File: src/rtl/decode_stage.sv
// decode_stage: RV32I-style decode between fetch and execute.
// Reads register-file operands, resolves EX/MEM bypass, builds immediates,
// selects ALU operands and registers them into the D/E register under a
// valid/ready handshake, with load-use bubbles and branch flush.
// Optional feature macro: DECODE_FWD_EN (EX/MEM forwarding). When it is not
// defined, operands come only from the register file and any pending EX/MEM
// writer of a used source stalls decode.
module decode_stage #(
   parameter int unsigned XLEN      = 32,
   parameter logic [31:0] NOP_INSTR = 32'h0000_0013
) (
   input  logic            clk,
   input  logic            rst,
   input  logic            flush,
   input  logic            in_valid,
   output logic            in_ready,
   input  logic [XLEN-1:0] pc_in,
   input  logic [31:0]     instr_in,
   output logic [4:0]      rs1_addr,
   output logic [4:0]      rs2_addr,
   input  logic [XLEN-1:0] r1_val,
   input  logic [XLEN-1:0] r2_val,
   input  logic            ex_wr_en,
   input  logic [4:0]      ex_rd,
   input  logic [XLEN-1:0] ex_val,
   input  logic            ex_is_load,
   input  logic            mem_wr_en,
   input  logic [4:0]      mem_rd,
   input  logic [XLEN-1:0] mem_val,
   output logic            out_valid,
   input  logic            out_ready,
   output logic [XLEN-1:0] pc_out,
   output logic [31:0]     instr_out,
   output logic [XLEN-1:0] alu_1,
   output logic [XLEN-1:0] alu_2,
   output logic [XLEN-1:0] store_val,
   output logic [4:0]      rd_out,
   output logic            wr_en_out
);

   typedef enum logic [6:0] {
      OPC_LOAD   = 7'b0000011,
      OPC_OP_IMM = 7'b0010011,
      OPC_AUIPC  = 7'b0010111,
      OPC_STORE  = 7'b0100011,
      OPC_OP     = 7'b0110011,
      OPC_LUI    = 7'b0110111,
      OPC_BRANCH = 7'b1100011,
      OPC_JALR   = 7'b1100111,
      OPC_JAL    = 7'b1101111
   } opcode_e;

   opcode_e         opcode;
   logic [4:0]      rd_field;
   logic [XLEN-1:0] imm_i, imm_s, imm_b, imm_u, imm_j;
   logic [XLEN-1:0] rs1_val, rs2_val;
   logic            use_rs1, use_rs2, writes_rd;
   logic [XLEN-1:0] d_alu_1, d_alu_2, d_store_val;
   logic            hazard, advance, transfer;

   assign opcode   = opcode_e'(instr_in[6:0]);
   assign rd_field = instr_in[11:7];
   assign rs1_addr = instr_in[19:15];
   assign rs2_addr = instr_in[24:20];

   assign imm_i = {{(XLEN-12){instr_in[31]}}, instr_in[31:20]};
   assign imm_s = {{(XLEN-12){instr_in[31]}}, instr_in[31:25], instr_in[11:7]};
   assign imm_b = {{(XLEN-13){instr_in[31]}}, instr_in[31], instr_in[7],
                   instr_in[30:25], instr_in[11:8], 1'b0};
   assign imm_u = {{(XLEN-32){instr_in[31]}}, instr_in[31:12], 12'h000};
   assign imm_j = {{(XLEN-21){instr_in[31]}}, instr_in[31], instr_in[19:12],
                   instr_in[20], instr_in[30:21], 1'b0};

   // Source operand resolution; x0 always reads as zero.
   always_comb begin
      rs1_val = '0;
      rs2_val = '0;
`ifdef DECODE_FWD_EN
      if (rs1_addr != 5'd0) begin
         if (ex_wr_en && ex_rd == rs1_addr && !ex_is_load) rs1_val = ex_val;
         else if (mem_wr_en && mem_rd == rs1_addr)         rs1_val = mem_val;
         else                                              rs1_val = r1_val;
      end
      if (rs2_addr != 5'd0) begin
         if (ex_wr_en && ex_rd == rs2_addr && !ex_is_load) rs2_val = ex_val;
         else if (mem_wr_en && mem_rd == rs2_addr)         rs2_val = mem_val;
         else                                              rs2_val = r2_val;
      end
`else
      if (rs1_addr != 5'd0) rs1_val = r1_val;
      if (rs2_addr != 5'd0) rs2_val = r2_val;
`endif
   end

`ifndef DECODE_FWD_EN
   logic unused_fwd;
   assign unused_fwd = ^{ex_val, mem_val, ex_is_load};
`endif

   // Opcode decode: source usage, destination write and operand selection.
   always_comb begin
      use_rs1     = 1'b0;
      use_rs2     = 1'b0;
      writes_rd   = 1'b0;
      d_alu_1     = '0;
      d_alu_2     = '0;
      d_store_val = '0;
      case (opcode)
         OPC_OP: begin
            use_rs1 = 1'b1; use_rs2 = 1'b1; writes_rd = 1'b1;
            d_alu_1 = rs1_val; d_alu_2 = rs2_val;
         end
         OPC_OP_IMM, OPC_LOAD, OPC_JALR: begin
            use_rs1 = 1'b1; writes_rd = 1'b1;
            d_alu_1 = rs1_val; d_alu_2 = imm_i;
         end
         OPC_STORE: begin
            use_rs1 = 1'b1; use_rs2 = 1'b1;
            d_alu_1 = rs1_val; d_alu_2 = imm_s; d_store_val = rs2_val;
         end
         OPC_BRANCH: begin
            use_rs1 = 1'b1; use_rs2 = 1'b1;
            d_alu_1 = rs1_val; d_alu_2 = rs2_val; d_store_val = imm_b;
         end
         OPC_LUI: begin
            writes_rd = 1'b1;
            d_alu_2   = imm_u;
         end
         OPC_AUIPC: begin
            writes_rd = 1'b1;
            d_alu_1 = pc_in; d_alu_2 = imm_u;
         end
         OPC_JAL: begin
            writes_rd = 1'b1;
            d_alu_1 = pc_in; d_alu_2 = imm_j;
         end
         default: ;
      endcase
   end

   // Hazard detection: load-use only with bypass, any pending writer without.
   always_comb begin
      hazard = ex_wr_en && ex_rd != 5'd0 &&
               ((use_rs1 && ex_rd == rs1_addr) || (use_rs2 && ex_rd == rs2_addr));
`ifdef DECODE_FWD_EN
      hazard = hazard && ex_is_load;
`else
      hazard = hazard || (mem_wr_en && mem_rd != 5'd0 &&
               ((use_rs1 && mem_rd == rs1_addr) || (use_rs2 && mem_rd == rs2_addr)));
`endif
   end

   assign advance  = !out_valid || out_ready;
   assign in_ready = flush || (advance && !hazard);
   assign transfer = in_valid && in_ready;

   // D/E pipeline register: reset > flush > advance (transfer or bubble).
   always_ff @(posedge clk) begin
      if (rst) begin
         out_valid <= 1'b0;
         pc_out    <= '0;
         instr_out <= NOP_INSTR;
         alu_1     <= '0;
         alu_2     <= '0;
         store_val <= '0;
         rd_out    <= '0;
         wr_en_out <= 1'b0;
      end else if (flush) begin
         out_valid <= 1'b0;
         instr_out <= NOP_INSTR;
         wr_en_out <= 1'b0;
      end else if (advance) begin
         if (transfer) begin
            out_valid <= 1'b1;
            pc_out    <= pc_in;
            instr_out <= instr_in;
            alu_1     <= d_alu_1;
            alu_2     <= d_alu_2;
            store_val <= d_store_val;
            rd_out    <= (writes_rd && rd_field != 5'd0) ? rd_field : 5'd0;
            wr_en_out <= writes_rd && rd_field != 5'd0;
         end else begin
            out_valid <= 1'b0;
            instr_out <= NOP_INSTR;
            wr_en_out <= 1'b0;
         end
      end
   end

endmodule
File: config.mk
export PLATFORM = asap7
export DESIGN_NAME = decode_stage
export DESIGN_NICKNAME = d
export VERILOG_FILES = /design/src/rtl/decode_stage.sv
export SDC_FILE = /design/constraint.sdc
export NUM_CORES = 1
export LEC_CHECK = 0
export BUFFER_PORTS_ARGS = -buffer_cell BUFx2_ASAP7_75t_R
export CAP_MARGIN = 40
export CORE_ASPECT_RATIO = 2
export CORE_MARGIN = 2.5
export CORE_UTILIZATION = 45
export CORNER = WC
export DETAILED_ROUTE_END_ITERATION = 10
export PLACE_DENSITY = 0.77
export SYNTH_ARGS = -nofsm -noshare
export SYNTH_HDL_FRONTEND = slang
export SYNTH_SLANG_ARGS = --single-unit
export TNS_END_PERCENT = 5
File: constraint.sdc
# times in ps, capacitances in fF
create_clock -name clk -period 442 [get_ports clk]
set_clock_uncertainty 5 [all_clocks]
set_input_delay 66.3 -clock clk [delete_from_list [all_inputs] [get_ports clk]]
set_output_delay 66.3 -clock clk [all_outputs]
set_load 3 [all_outputs]
==> out/metrics.cfg, run 1 <==
[setup_path]
worst_ep_required_time_ps = 510
worstSetupPathType = in2reg
path_cells = BUFx2 > OR4x1 > OA21x2 > OA211x2 > AOI211x1 > NAND2x2 > BUFx5 > BUFx3 > AOI211x1
cpMostUsedCell = AOI211x1
cp-end-kind = flop
crit_arrival_ps = 494
crit_fanout = 23
cpPeakStageDelay_ps = 67
start_kind = input pin
slowest_stage = OA211x2

[timing]
fin_crit_sh = 0.9640
setup_tns_ps = 0
worstMarginPinSlew_ps = 206.2
setup_viol = 0
hold_viol = 0
rsz0062_at_grt = false
slew_headroom = 0.3556
drv_slew = 0
fmax_mhz = 2347
whs_ps = 6.737
period_needed_ps = 426.1

[synthesis]
synth_top_area_cell = DFFHQNx1
netlist_top_cells_count = INVx1 (195), DFFHQNx1 (167), BUFx2 (150), AOI221x1 (93), AO21x1 (79)
yosysSeqAreaShare = 0.3707
yosys_warnings = 1
synthFlopType = DFFHQNx1
synth_compound_area_frac = 0.3472
synth_top_area_frac = 0.3707
synth_area_leaders = DFFHQNx1 (37%), AOI221x1 (14%), BUFx2 (8.3%), INVx1 (6.5%), OA211x2 (5.7%)
netlist_instances = 994
synth_comb_area_leader = compound AO/OA/AOI/OAI gates
syn_area_um2 = 131.4
synth-simple-area-share = 0.06748
ys_seq_elements = 167
yosysMostFrequentCell = INVx1
synth_xor_area_frac = 0.02564
synth_fa_ha_area_frac = 0
syn_avg_cell_area_um2 = 0.1322
ys_types = 33
synth_async_sr_flop_share = 0
syn_nets = 1204

[finish]
nNetsFinal = 1575
diodes = 0
stdcell_area_um2 = 170.1
drive_above_1_share = 0.4956
area_growth_pct = 29.51

[power]
ir_drop_mv = 2.856
cellLeakagePower_uw = 2.149
powerDensity_mw_per_mm2 = 5661

[clock_network]
root_buffer = BUFx8
cts.sinks = 167
clock_path_buffers = 2
clk_latency_ps = 114
clk_pin_slew_ps = 20
htree_num_levels = 4
cts_tree = built
numCtsBuffers = 17

[route]
drtAntennaViolNets = 0
wl_per_cell_um = 2.863
vias = 11320
drt_first_pass_iters = 4
routed_wirelength_um = 4449
drt_iter0_markers = 265
route.detailed.drc = 0
via_per_inst = 7.283

[global_routing]
grt_pass1_wl_um = 6384
grt.total_usage = 0.1043
grt_pass1_vias = 10390
grt_overflow_total = 0
grt_max_degree = 61

[outcome]
status = finished, final reports clean

[die]
core-area_um2 = 286.1
floorplan.initialDensity = 0.4591
die-area_um2 = 498.1
core.rowCount = 88
die_w_um = 17.08
boundaryPins = 388
die_h_um = 29.16

[placement]
dpl.hpwl_um = 3427
dpl-instance-area_um2 = 153.4
gp_congestion = 0.6074
io_buffers = 322

[flow_run]
drv_cap = 0

[hold_path]
hold_class = in2reg

-- per-stage QoR --
stage                     utilization  setup slack, ps  power, µW  std cells
after floorplan                     -           -39.98      513.2        994
after global placement         0.5363           -74.70      565.7       1408
after detailed placement       0.5363           -80.90      567.2       1408
after CTS                      0.5944            3.010      966.0       1554
after global routing           0.5946            10.42      987.9       1554
final                          0.5946            15.91      963.1       1554
-- critical path, delay by kind of cell --
family | cells | cell delay, ps
simple gates | 2 | 92
compound gates | 4 | 185
buf+inv | 3 | 140
-- logic make-up after synthesis --
logic type                after synthesis
AOI/OAI and AO/OA                     332
xor gates and xnor gates               21
buffers and inverters                 381
DFF                                   167
and+or+nand+nor                        93
-- report_power, final --
group	switching, µW	internal, µW	total (µW)	leakage [µW]
Sequential	9.16	379	388	0.451
Combinational	96.8	85.8	184	1.55
Clock	164	226	391	0.145
-- area by class of cell --
type                            instances  area [µm²]
Tap cell                              176       5.132
Timing Repair Buffer                  538       41.52
Sequential cell                       167       48.70
Fill cell                            1382       116.0
Clock buffer                           19       5.584
Clock inverter                         13       2.362
Inverter                              195       8.544
Multi-Input combinational cell        446       58.29
-- placed cells by master (no fill, tap or decap), drive strengths merged, types with 13 or more instances in the layout --
cell type	instances
DFFHQN	167
XNOR2	20
AND4	17
AOI211	13
AO32	58
AO21	79
OR3	20
INV	203
AND3	18
OA211	64
BUF	557
AOI221	93
-- per-layer routing --
layer	GRT usage	vias up	wire length, µm
M1	-	4184	-
M2	0.1978	6065	1429
M3	0.2101	922	2097
M4	0.06557	141	710
M5	0.03648	4	208
M6	0	2	3
M7	0	-	0
-- state kept, by name, summed over array words and instances (netlist names) --
| register | flops |
|---|---|
| rd_out | 5 |
| store_val | 32 |
| wr_en_out | 1 |
| alu_2 | 32 |
| instr_out | 32 |
| alu_1 | 32 |
| out_valid | 1 |
| pc_out | 32 |
-- worst paths after layout --
check / start / endpoint / slack [ps] / cells after the start
worst max-delay path: mem_rd[4] / alu_2[18] / 16 / 9
worst min-delay path: r2_val[21] / store_val[21] / 7 / 4
worst min register to register: instr_out[1] / instr_out[1] / 81 / 1
worst max register to register: out_valid / alu_2[18] / 37 / 6
-- timing repair --
item                       CTS  global route
hold endpoints to repair    83             1
gates resized for setup      4             1
hold buffers               113             1
setup endpoints to repair    1             1
setup buffers                2             0
pin swaps                    3             1
Power figures use the tool's default switching activity.
==> run 2, diff against run 1 <==
Settings changed: BUFFER_PORTS_ARGS -buffer_cell BUFx2_ASAP7_75t_R to default, DONT_BUFFER_PORTS from default to 1, PLACE_DENSITY 0.77 to default.
==> run 2 against run 1 <==
The flow now finishes with violations (max-slew violations); routed wire length rose by 1.5%; global-route usage fell by 0.23 points; critical path depth fell by 2; clock power rose by 13%; worst hold slack got worse by 2.7 ps; final cell count fell by 11%; critical path type is now reg2reg; critical endpoint is now alu_1[0]; largest cell class unchanged; largest power group unchanged.
==> out/metrics.cfg, run 2 (synthesis gave the netlist of run 1 again) <==
[placement]
dpl-instance-area_um2 = 127.0
dpl.hpwl_um = 3173
gp_congestion = 0.5566
io_buffers = 0
post-place-ws_ps = -46.60

[timing]
slew_headroom = -0.1871
worst_slack_ps = 13.80
drv_slew = 37
worstMarginPinSlew_ps = 379.9
hold_viol = 0
fin_crit_sh = 0.9688
fmax_mhz = 2335
setup_viol = 0
rsz0062_at_grt = false
period_needed_ps = 428.2

[setup_path]
path_buf_inv = 3
start_kind = flop
crit_path_end = alu_1[0]
cp-startpoint = out_valid
ff2ff_setup_slack_ps = 14
cp-end-kind = flop
worstSetupPathType = reg2reg
r2r_end = alu_1[0]
cpPeakStageDelay_ps = 85
worst_ep_required_time_ps = 542
slowest_stage = DFFHQNx1
critPathTopFamily = buffers and inverters
path_depth = 7
crit_fanout = 35
reg2reg_depth = 7
reg2reg_from = out_valid
crit_arrival_ps = 528
path_cells = NOR2x1 > NOR2x1 > NAND2x2 > BUFx6f > BUFx2 > AOI221x1 > BUFx2

[clock_network]
htree_num_levels = 4
clk_pin_slew_ps = 21
clk_latency_ps = 118
clock_path_buffers = 2
cts_tree = built
cts.sinks = 167
numCtsBuffers = 17
root_buffer = BUFx8

[finish]
final_common_cell = BUFx2
drive_above_1_share = 0.4216
area_growth_pct = 20.54
nFillCells = 1339
nNetsFinal = 1402
final_cell_mix = BUFx2 (329), INVx1 (194), DFFHQNx1 (167)
stdcell_area_um2 = 158.4
diodes = 0

[die]
die_h_um = 29.16
floorplan.initialDensity = 0.4591
die-area_um2 = 498.1
boundaryPins = 388
core.rowCount = 88
die_w_um = 17.08
core-area_um2 = 286.1

[global_routing]
grt_pass1_wl_um = 6085
grt_pass1_vias = 9485
grt.total_usage = 0.1020
grt_max_degree = 74
grt_overflow_total = 0

[route]
drt_iter0_markers = 279
drtAntennaViolNets = 0
vias = 10800
routed_wirelength_um = 4515
via_per_inst = 7.823
drt_first_pass_iters = 4
route.detailed.drc = 0
wl_per_cell_um = 3.269

[power]
powerDensity_mw_per_mm2 = 6223
cellLeakagePower_uw = 1.931
ir_drop_mv = 3.520

[hold_path]
hold_class = in2reg

[outcome]
violations = max-slew violations
status = finished, violations left

[flow_run]
drv_cap = 0

-- run 2: cell count changes in the layout (fill, tap and decap cells not counted), sizes merged --
cell | before | now
CKINVDC | 5 | 7
INV | 203 | 200
BUF | 557 | 385
-- run 2: how the worst min path moves through the flow --
stage,from,end,slack [ps],cells after the start
5_1_grt,instr_in[9],rd_out[2],0.04,3
3_3_place_gp,instr_in[1],instr_out[1],70,2
4_1_cts,pc_in[2],pc_out[2],-36,1
6_report,instr_in[9],rd_out[2],4,3
2_1_floorplan,instr_in[0],instr_out[0],68,2
3_5_place_dp,instr_in[1],instr_out[1],70,2
-- run 2: layer usage --
layer	vias to the layer above	routed length, µm	GRT usage
M1	3839	-	-
M2	5713	1334	0.1770
M4	180	905	0.09199
M3	1070	2081	0.2018
M5	2	192	0.03150
M7	-	0	0
M6	0	2	0
-- run 2: stage by stage --
| step | util | TNS [ps] | instances | hold slack, ps | power (µW) |
|---|---|---|---|---|---|
| floorplan | - | -3484 | 994 | 68.25 | 513.2 |
| global placement | 0.4439 | -3942 | 1052 | 69.55 | 508.2 |
| detailed placement | 0.4439 | -4209 | 1052 | 69.66 | 508.7 |
| CTS | 0.5336 | 0 | 1303 | -35.68 | 977.4 |
| global route | 0.5535 | 0 | 1381 | 0.04302 | 1010 |
| finish | 0.5535 | 0 | 1381 | 4.004 | 985.4 |
-- run 2: cell type report --
| cell class | count | area (µm²) | area share |
|---|---|---|---|
| Clock buffer | 20 | 6.619 | 0.04180 |
| Timing Repair Buffer | 365 | 28.53 | 0.1802 |
| Sequential cell | 167 | 48.70 | 0.3075 |
| Tap cell | 176 | 5.132 | 0.03241 |
| Inverter | 195 | 8.544 | 0.05395 |
| Clock inverter | 12 | 2.770 | 0.01749 |
| Multi-Input combinational cell | 446 | 58.06 | 0.3666 |
-- run 2: worst register-to-register path: cells and delay by family, from the launching register on --
kind | cells | stage delay, ps
buffers and inverters | 3 | 169
and+or+nand+nor | 3 | 123
DFF | 1 | 85
AOI/OAI and AO/OA | 1 | 32
-- run 2: where the power goes --
group | total, µW | switching (µW) | leakage [µW] | internal, µW
logic | 154 | 82.6 | 1.31 | 70.0
clock network | 443 | 171 | 0.170 | 272
registers | 388 | 9.02 | 0.451 | 379
-- run 2: what timing repair did --
action / 4_1_cts / 5_1_grt
hold endpoints to repair: 158 / 55
hold buffers: 219 / 78
pin swaps: 0 / 2
setup buffers: 0 / 1
endpoints found under the setup margin: 1 / 4
